===== src/rtl/decoder_664_seq.sv =====
// rtl/decoder_664_seq.sv - splits a length/base command into 64-lane beats with thermometer masks
//
// Purpose: accepts one command (element count + word address) at a time and
// emits one beat per 64 elements, each carrying the lane-0 address, an active
// lane count, a thermometer lane mask and a last flag, then pulses done.
//
// Ports:
//   clk, rst_n             clock, synchronous active-low reset
//   cmd_valid/cmd_ready    command handshake; cmd_len/cmd_base sampled at acceptance
//   beat_valid/beat_ready  beat handshake
//   beat_addr              address of lane 0 of the current beat
//   beat_mask              lane-enable mask (bit i = lane i)
//   beat_cnt               active lane count 1..64
//   beat_last              final beat of the command
//   busy                   command in progress
//   done                   one-cycle completion pulse
module decoder_664_seq #(
    parameter int LEN_W = 16,
    parameter int LANES = 64
) (
    input  logic             clk,
    input  logic             rst_n,
    input  logic             cmd_valid,
    output logic             cmd_ready,
    input  logic [LEN_W-1:0] cmd_len,
    input  logic [LEN_W-1:0] cmd_base,
    output logic             beat_valid,
    input  logic             beat_ready,
    output logic [LEN_W-1:0] beat_addr,
    output logic [63:0]      beat_mask,
    output logic [6:0]       beat_cnt,
    output logic             beat_last,
    output logic             busy,
    output logic             done
);

    localparam logic [LEN_W-1:0] LANES_L = LEN_W'(LANES);
    localparam logic [6:0]       LANES_C = 7'(LANES);

    typedef enum logic [1:0] {
        S_IDLE  = 2'd0,
        S_ISSUE = 2'd1,
        S_DONE  = 2'd2
    } state_t;

    state_t           state_q, state_d;
    logic [LEN_W-1:0] rem_q, rem_d;
    logic [LEN_W-1:0] addr_q, addr_d;
    logic [6:0]       cnt_q, cnt_d;
    logic [63:0]      mask_q, mask_d;
    logic             last_q, last_d;
    logic             load;

    always_comb begin
        state_d = state_q;
        rem_d   = rem_q;
        addr_d  = addr_q;
        cnt_d   = cnt_q;
        mask_d  = mask_q;
        last_d  = last_q;
        load    = 1'b0;

        case (state_q)
            S_IDLE: begin
                if (cmd_valid) begin
                    if (cmd_len == '0) begin
                        state_d = S_DONE;
                    end else begin
                        state_d = S_ISSUE;
                        rem_d   = cmd_len;
                        addr_d  = cmd_base;
                        load    = 1'b1;
                    end
                end
            end
            S_ISSUE: begin
                if (beat_ready) begin
                    if (last_q) begin
                        state_d = S_DONE;
                    end else begin
                        // Non-last beats always carry a full lane set, and the
                        // address wraps naturally at the field width.
                        rem_d  = rem_q - LEN_W'(cnt_q);
                        addr_d = addr_q + LANES_L;
                        load   = 1'b1;
                    end
                end
            end
            S_DONE: begin
                state_d = S_IDLE;
            end
            default: begin
                state_d = S_IDLE;
            end
        endcase

        // Beat fields are precomputed from the next remaining count so they
        // come straight out of registers with no bubble between beats.
        if (load) begin
            if (rem_d >= LANES_L) begin
                cnt_d = LANES_C;
            end else begin
                cnt_d = rem_d[6:0];
            end
            last_d = (rem_d <= LANES_L);
            if (cnt_d == LANES_C) begin
                mask_d = '1;
            end else begin
                mask_d = (64'd1 << cnt_d) - 64'd1;
            end
        end
    end

    always_ff @(posedge clk) begin
        if (!rst_n) begin
            state_q <= S_IDLE;
            rem_q   <= '0;
            addr_q  <= '0;
            cnt_q   <= '0;
            mask_q  <= '0;
            last_q  <= 1'b0;
        end else begin
            state_q <= state_d;
            rem_q   <= rem_d;
            addr_q  <= addr_d;
            cnt_q   <= cnt_d;
            mask_q  <= mask_d;
            last_q  <= last_d;
        end
    end

    assign cmd_ready  = (state_q == S_IDLE);
    assign beat_valid = (state_q == S_ISSUE);
    assign busy       = (state_q != S_IDLE);
    assign done       = (state_q == S_DONE);
    assign beat_addr  = addr_q;
    assign beat_mask  = mask_q;
    assign beat_cnt   = cnt_q;
    assign beat_last  = last_q;

endmodule


===== config.mk =====
export PLATFORM = ihp-sg13g2
export DESIGN_NAME = decoder_664_seq
export DESIGN_NICKNAME = d
export VERILOG_FILES = /design/src/rtl/decoder_664_seq.sv
export SDC_FILE = /design/constraint.sdc
export NUM_CORES = 1
export LEC_CHECK = 0
export ABC_CLOCK_PERIOD_IN_PS = 6100
export CORE_MARGIN = 20
export CORE_UTILIZATION = 45
export CTS_CLUSTER_DIAMETER = 100
export CTS_CLUSTER_SIZE = 6
export DETAILED_ROUTE_END_ITERATION = 12
export DONT_BUFFER_PORTS = 1
export GPL_TIMING_DRIVEN = 0
export SETUP_SLACK_MARGIN = 0.3
export SYNTH_ARGS = -nofsm -noshare
export SYNTH_HDL_FRONTEND = slang
export SYNTH_SLANG_ARGS = --single-unit

===== constraint.sdc =====
create_clock -name clk -period 6.1 [get_ports clk]
set_clock_uncertainty 0.05 [all_clocks]
set_input_delay 0.61 -clock clk [delete_from_list [all_inputs] [get_ports clk]]
set_output_delay 0.61 -clock clk [all_outputs]
set_load 0.01 [all_outputs]

After elaboration in Yosys (flattened, before gate mapping)
Index checks and enable logic that the tools add are counted.
- flip-flop bits (word level): 106
- input port bits: 36
- output and inout bits: 92
- word-level logic and storage cells: 49
- $add $sub $neg: 3
- order comparisons: 2
- eq/ne operators: 8
- shift-type cells: 1
- muxes and demuxes: 23
- reductions and logical operators: 6
- operators with widths (cell ; number):
    $mux W16 ; 8
    $mux W64 ; 1
    $pmux W16 S2 ; 2
    $shl A1 B7 Y64 const A ; 1
    $sub A64 B1 Y64 const B ; 1
    $add A16 B7 Y16 const B ; 1
    $ge A16 B7 Y1 const B ; 1
    $le A16 B7 Y1 const B ; 1
    $logic_not A16 Y1 ; 1
    $sub A16 B7 Y16 ; 1
    $mux W7 ; 2
    $mux W2 ; 4
    $eq A7 B7 Y1 const B ; 1
    $ne A2 B2 Y1 const B ; 3
    $reduce_and A5 Y1 ; 1
    $mux W1 ; 4
    $ne A2 B1 Y1 const B ; 2
    $pmux W2 S2 ; 1
    $reduce_bool A2 Y1 ; 2
    $reduce_and A3 Y1 ; 1
    $eq A2 B1 Y1 const B ; 1
    $eq A2 B2 Y1 const B ; 1
    $logic_not A2 Y1 ; 1
    $pmux W1 S2 ; 1

Depth between registers and ports, before layout
Gate-level depths: netlist of the first run.
- word-level depth: 10
- gate-level depth with buffers: 16
- mapped depth without buffers: 12

Worst setup path after synthesis of the first run
No wires, ideal clock.
- kind: input port to flip-flop
- start point: input beat_ready
- end point: register mask_q[11], in the netlist beat_mask[11]
- setup time: 0.117 ns
- data arrival time: 2.314 ns
- data required time: 5.933 ns
- path slack: 3.619 ns
- stages on the path: 13
- buffers on the path: 2
- path through: nor2b_1 nand3b_1 a21o_1 buf_2 or2_1 or3_1 a221oi_1 nand4_1 nor3_1 buf_4 a21oi_1 a21o_1 and2_1
- word-level cells in the longest chain between the ends: 8
- elaborated cells on any way between the ends: 11
- those cells by class: add/sub (1); order compare (1); eq/ne (1); shift (1); mux (7)
- RTL lines (what ; RTL line ; RTL):
    start: declaration ; 28 ; input logic beat_ready,
    $mux W16 ; 77 ; if (beat_ready) begin
    $pmux W16 S2 ; 63 ; case (state_q)
    $ge A16 B7 Y1 ; 100 ; if (rem_d >= LANES_L) begin
    $mux W7 ; 100 ;
    $mux W7 ; 99 ; if (load) begin
    $shl A1 B7 Y64 ; 109 ; mask_d = (64'd1 << cnt_d) - 64'd1;
    $sub A64 B1 Y64 ; 109 ;
    $mux W64 ; 106 ; if (cnt_d == LANES_C) begin
    end signal: assignment ; 127 ; mask_q <= mask_d;
    end: declaration ; 50 ; logic [63:0] mask_q, mask_d;
Several ways; a longest one is shown, not always the timed one. The select of a mux whose other input is x is not followed.
A chain may end at the register's enable or synchronous reset.

Final worst setup path of the first run
- start point: register state_q[0]
- end point: register mask_q[61], in the netlist beat_mask[61]
- word-level cells in the longest chain between the ends: 8
- elaborated cells on any way between the ends: 11
- those cells by class: add/sub (1); order compare (1); eq/ne (2); shift (1); mux (5); reduce/logical (1)
- RTL lines (what ; RTL line ; RTL):
    start: declaration ; 46 ; state_t state_q, state_d;
    start signal: assignment ; 123 ; state_q <= state_d;
    $logic_not A2 Y1 * ; n/a ;
    net cmd_ready ; 24 ; output logic cmd_ready,
    $pmux W16 S2 ; 63 ;
    $ge A16 B7 Y1 ; 100 ;
    $mux W7 ; 100 ;
    $mux W7 ; 99 ;
    $shl A1 B7 Y64 ; 109 ;
    $sub A64 B1 Y64 ; 109 ;
    $mux W64 ; 106 ;
The timed path passes the listed nets; every way through them passes the cells marked *. The select of a mux whose other input is x is not followed.

==> impl_metrics.py, run 1 <==
metrics = {
    "floorplan": {
        "core-area_sq_um": 24500,
        "die_h_um": 199,
        "die-area_sq_um": 39600,
        "pin_count": 128,
        "die_w_um": 199,
        "tap_cells": 0,
        "start_util_pct": 46.3,
        "fp-row-count": 41,
    },
    "synthesis": {
        "syn_area_sq_um": 11400,
        "synthTopCellsByArea": "dfrbpq_1 45%, nand2_1 7.2%, o21ai_1 6.9%",
        "yosysTopAreaCellShare_pct": 45.3,
        "synthFlopType": "dfrbpq_1",
        "yosys_warnings": 1,
        "synth_area_per_cell_sq_um": 14.3,
        "synth.yosys.seq_area_share_pct": 45.3,
        "netlist-cell-type-count": 36,
        "synth_commonest_cells": "113 x nand2_1, 105 x dfrbpq_1, 88 x nor2_1",
        "synth_seq_cells": 105,
        "synth_top_area_cell": "dfrbpq_1",
        "synth.most_common_cell": "nand2_1",
        "postSynthCellCount": 792,
    },
    "worst_setup_path": {
        "arrival_ns": 3.82,
        "reg2reg_from": "state_q[0]",
        "r2r_setup_slack_ns": 2.41,
        "path_cells": "buf_4, buf_1, nor2_1, and2_1, buf_8, buf_1, nand2_1, buf_2, buf_1, nand2_1, a21oi_1, a21oi_1, nand4_1, nor2_2, buf_8, buf_1, buf_8, buf_1, nand2_1, nor3_1, o21ai_1",
        "cp_common_cell": "buf_1",
        "r2r_cells": 21,
        "crit_family": "simple AND/OR/NAND/NOR gates",
        "crit_path_start": "state_q[0]",
        "end_kind": "flip-flop",
        "cp_data_required_time_ns": 6.23,
        "path_class": "reg2reg",
        "crit_path_start_kind": "flip-flop",
        "r2r-end": "beat_mask[61]",
        "cp_slowest_cell": "nand4_1",
        "cp_max_fo": 8,
        "slowest_delay_ns": 0.30,
        "crit_buf_inv": 10,
    },
    "clocking": {
        "path_clk_slew_ns": 0.03,
        "cts_buffer_depth": 2,
        "clk_root_buffer_cell": "buf_8",
        "clkLatencyLatePin_ns": 0.30,
        "cts_max_level": 4,
        "cts_hold_buf": 0,
        "tritoncts": "done",
        "clock_sinks": 105,
        "ctsResizeCount": 0,
        "cts_setup_buffers": 0,
        "cts_made_buffers": 17,
    },
    "global_routing": {
        "metal4_usage_pct": 0.102,
        "metal3_usage_pct": 18.0,
        "grt_pass1_vias": 6033,
        "use_metal2_pct": 24.0,
        "grt_max_degree": 17,
        "grt-ovfl-total": 0,
        "antenna_found_initial": 0,
        "top_usage_layer": "Metal2",
        "grt_usage_pct": 10.4,
        "grt_pass1_wl_um": 45000,
    },
    "sta": {
        "worst_slew_pin_slew_ns": 0.582,
        "hold_violations": 0,
        "maxSlewHeadroom_pct": 76.8,
        "min_period_ns": 3.69,
        "setup_violations": 0,
        "grt_setup_unrepaired": "false",
        "slew_violations": 0,
        "drv_fanout": 1,
        "clock.fmax_mhz": 271,
        "setup_tns_ns": 0,
        "period_share_pct": 60.4,
    },
    "min_path": {
        "hold_class": "reg2reg",
        "min_from": "beat_mask[36]",
        "min_path_cells": 2,
        "hold_end": "beat_mask[36]",
    },
    "power": {
        "p_leak_nw": 754,
        "ir_worst_vdd_mv": 6.26,
        "power_density_nw_per_um2": 143,
    },
    "place": {
        "gp_congestion": 0.528,
        "portBuffers": 0,
        "placed_area_sq_um": 12400,
        "dp_hpwl_um": 25000,
    },
    "finish": {
        "diodes": 0,
        "area_growth_pct": 16.5,
        "drive_gt1_share_pct": 4.77,
        "fin_nets": 996,
        "fillers": 1474,
        "design_area_sq_um": 13200,
    },
    "drt": {
        "vias_per_cell": 6.33,
        "drcViolationCount": 0,
        "first_pass_iters": 5,
        "wire_per_inst_um": 31.7,
        "drt_iter0_markers": 360,
        "wl_um": 30600,
        "ant_nets": 0,
        "vias": 6113,
    },
    "status": {
        "status": "finished, violations left",
        "violations": "fanout limit",
    },
    "run": {
        "maxCapViolCount": 0,
    },
}
worst max-delay path by stage:
stage	cells past startpoint	slack, ns	to
final	21	2.41	beat_mask[61]
after global routing	21	2.16	beat_cnt[0]
after CTS	21	2.49	beat_cnt[0]
after detailed placement	19	2.46	beat_mask[61]
after global placement	15	2.92	beat_mask[39]
after floorplan	13	3.62	beat_mask[11]
tightest hold or removal path: cells and delay by family, from the launching register on:
kind | cells | cell delay [ns]
AOI/OAI and AO/OA | 1 | 0.04
DFF | 1 | 0.20
and+or+nand+nor | 1 | 0.04
routing by layer:
metal   up-vias  wire length (um)  part of all wire [%]
Metal1     3059                 -                     -
Metal2     2814             14100                    46
Metal3      230             15100                    49
Metal4       10              1400                   4.6
Metal5        -                57                  0.19
cell usage in the layout, fill, tap and decap left out, types with 25 or more instances in the layout:
master	n
buf_1	90
nor2_1	88
nand3_1	26
o21ai_1	86
a21oi_1	64
nand2_1	113
nor3_1	25
dfrbpq_1	105
and2_1	29
inv_1	29
tiehi	105
cell type report:
class / count / area (sq um) / share of cell area [%]
Buffer: 66 / 619 / 4.68
Clock buffer: 17 / 749 / 5.66
Clock inverter: 7 / 38.1 / 0.288
Inverter: 22 / 120 / 0.905
Multi-Input combinational cell: 598 / 5470 / 41.4
Sequential cell: 105 / 5140 / 38.9
Tie cell: 105 / 762 / 5.76
Timing Repair Buffer: 45 / 327 / 2.47
kinds of logic after synthesis:
family / Yosys count / synth area share, %
AOI/OAI and AO/OA: 209 / 18.6
DFF: 105 / 45.3
xor gates and xnor gates: 6 / 0.767
and+or+nand+nor: 382 / 28.7
other: 1 / 0.0639
buffers and inverters: 88 / 6.50
muxes: 1 / 0.160
report_power, final:
| group | switching, mW | internal (mW) |
|---|---|---|
| Clock | 0.212 | 0.396 |
| Combinational | 0.157 | 0.0757 |
| Sequential | 0.0419 | 1.00 |
| Total | 0.411 | 1.48 |
state kept, by name (all words and copies together), names as in the netlist:
name / count
beat_addr: 16
beat_cnt: 7
beat_last: 1
beat_mask: 63
rem_q: 16
state_q: 2
metrics by stage:
step | utilization (%) | hold WS (ns) | instances | setup slack, ns | total power [mW]
2_1_floorplan | - | 0.237 | 896 | 3.62 | 1.20
3_3_place_gp | 49.3 | 0.266 | 896 | 2.92 | 1.27
3_5_place_dp | 50.7 | 0.265 | 941 | 2.46 | 1.28
4_1_cts | 53.9 | 0.274 | 965 | 2.49 | 1.89
5_1_grt | 53.9 | 0.297 | 965 | 2.16 | 1.95
6_report | 53.9 | 0.263 | 965 | 2.41 | 1.89
Note: power is estimated with default switching activity, not from simulation.
==> run 2, diff against run 1 <==
--- a/config.mk
+++ b/config.mk
@@ -5,7 +5,7 @@
 export SDC_FILE = /design/constraint.sdc
 export NUM_CORES = 1
 export LEC_CHECK = 0
-export ABC_CLOCK_PERIOD_IN_PS = 6100
+export ABC_CLOCK_PERIOD_IN_PS = 3800
 export CORE_MARGIN = 20
 export CORE_UTILIZATION = 45
 export CTS_CLUSTER_DIAMETER = 100
==> constraint.sdc (replaced) <==
create_clock -name clk -period 3.8 [get_ports clk]
set_clock_uncertainty 0.05 [all_clocks]
set_input_delay 0.38 -clock clk [delete_from_list [all_inputs] [get_ports clk]]
set_output_delay 0.38 -clock clk [all_outputs]
set_load 0.01 [all_outputs]
==> run 2 against run 1 <==
Compared with the run above: the flow still finishes with violations (fanout limit); die area did not move; routed wire length is 0.14% higher; global-route usage barely moved; non-clock buffer count grew 1; design area grew 0.29%; register-to-register slack worse by 1.9 ns; critical path type unchanged; worst setup slack worse by 1.9 ns; sequential power rose by 60%; count of clock-buffer cells in the layout stayed put.
==> impl_metrics.py, run 2 (synthesis results as in run 1) <==
metrics = {
    "global_routing": {
        "grt-ovfl-total": 0,
        "grt_max_degree": 17,
        "grt_pass1_vias": 6036,
        "antenna_found_initial": 0,
        "grt_usage_pct": 10.4,
        "grt_pass1_wl_um": 45000,
    },
    "floorplan": {
        "start_util_pct": 46.3,
        "die_h_um": 199,
        "fp-row-count": 41,
        "tap_cells": 0,
        "die_w_um": 199,
        "pin_count": 128,
        "core-area_sq_um": 24500,
        "die-area_sq_um": 39600,
    },
    "drt": {
        "vias_per_cell": 6.37,
        "drt_iter0_markers": 372,
        "vias": 6151,
        "drcViolationCount": 0,
        "wl_um": 30600,
        "ant_nets": 0,
        "wire_per_inst_um": 31.7,
        "first_pass_iters": 5,
    },
    "sta": {
        "fin_ws_ns": 0.545,
        "holdWs_ns": 0.139,
        "hold_violations": 0,
        "setup_tns_ns": 0,
        "grt_setup_unrepaired": "false",
        "min_period_ns": 3.26,
        "setup_violations": 0,
        "worst_slew_pin_slew_ns": 0.561,
        "drv_fanout": 1,
        "maxSlewHeadroom_pct": 77.6,
        "clock.fmax_mhz": 307,
        "period_share_pct": 85.7,
        "slew_violations": 0,
    },
    "status": {
        "violations": "fanout limit",
        "status": "finished, violations left",
    },
    "worst_setup_path": {
        "slowest_delay_ns": 0.26,
        "crit_buf_inv": 10,
        "crit_family": "buffers and inverters",
        "path_cells": "buf_4, buf_1, nor2_2, and2_1, buf_8, buf_1, nand2_2, buf_2, buf_1, nand2_1, a21oi_1, a221oi_1, buf_1, inv_1, nor3_1, buf_4, buf_1, a21oi_1, a21o_1, and2_1",
        "end_kind": "flip-flop",
        "cp_slowest_cell": "buf_1",
        "crit_path_start_kind": "flip-flop",
        "arrival_ns": 3.39,
        "path_class": "reg2reg",
        "cp_common_cell": "buf_1",
        "cp_max_fo": 8,
        "cp_data_required_time_ns": 3.93,
    },
    "finish": {
        "final_common_cell": "nand2_1",
        "area_growth_pct": 16.8,
        "final_util_pct": 54.0,
        "design_area_sq_um": 13300,
        "diodes": 0,
        "final_cell_mix": "111 x nand2_1, 105 x dfrbpq_1, 105 x tiehi",
        "largest_reg_flops": 63,
        "fin_nets": 997,
        "final_cells": 966,
        "fillers": 1476,
        "drive_gt1_share_pct": 5.38,
    },
    "clocking": {
        "cts_made_buffers": 17,
        "cts_hold_buf": 0,
        "cts_buffer_depth": 2,
        "clk_root_buffer_cell": "buf_8",
        "cts_max_level": 4,
        "path_clk_slew_ns": 0.03,
        "tritoncts": "done",
        "clock_sinks": 105,
        "clkLatencyLatePin_ns": 0.30,
    },
    "place": {
        "portBuffers": 0,
        "place_ws_ns": 0.199,
        "place_inst": 941,
        "placed_area_sq_um": 12400,
        "gp_congestion": 0.528,
        "dp_hpwl_um": 25000,
    },
    "run": {
        "maxCapViolCount": 0,
    },
    "power": {
        "p_total_mw": 3.03,
        "ir_worst_vdd_mv": 9.99,
        "power_density_nw_per_um2": 228,
        "p_leak_nw": 751,
    },
    "min_path": {
        "hold_class": "in2reg",
    },
}
## run 2: cell count changes in the layout (fill, tap and decap cells not counted), sizes merged
cell  change
buf       +1
## run 2: power by group
group	internal [mW]	switching, mW
Combinational	0.124	0.254
Sequential	1.61	0.0676
Clock	0.636	0.336
## run 2: timing repair
item	4_1_cts	5_1_grt
pin swaps	0	2
setup endpoints to repair	9	28
setup buffers	0	1
gates resized for setup	1	4
## run 2: layout make-up
type	instances	area (sq um)	area share, %
clock inverter	7	38.1	0.287
inverter	22	120	0.903
tie	105	762	5.74
timing repair buffer	46	343	2.58
clock buffer	17	749	5.65
buffer	66	619	4.66
sequential	105	5140	38.8
multi-input combinational	598	5490	41.4
## run 2: path summary, 6_finish.rpt
path	slack, ns	cells past startpoint	from	to
hold / removal	0.14	2	cmd_base[0]	beat_addr[0]
hold reg to reg	0.26	2	beat_mask[36]	beat_mask[36]
setup / recovery	0.54	20	state_q[0]	beat_mask[11]
setup reg to reg	0.54	20	state_q[0]	beat_mask[11]
## run 2: layer usage
layer   wire length [um]  GRT usage [%]
Metal2             14200           24.0
Metal3             15100           18.0
Metal4              1370          0.102
Metal5                10              0
## run 2: worst reg2reg max path: stages (launching register included)
cell and delay, ns:
dfrbpq_1 0.17, buf_4 0.07, buf_1 0.16, nor2_2 0.18, and2_1 0.15, buf_8 0.08, buf_1 0.18, nand2_2 0.16
buf_2 0.14, buf_1 0.19, nand2_1 0.08, a21oi_1 0.04, a221oi_1 0.12, buf_1 0.26, inv_1 0.13, nor3_1 0.13
buf_4 0.15, buf_1 0.20, a21oi_1 0.26, a21o_1 0.16, and2_1 0.07
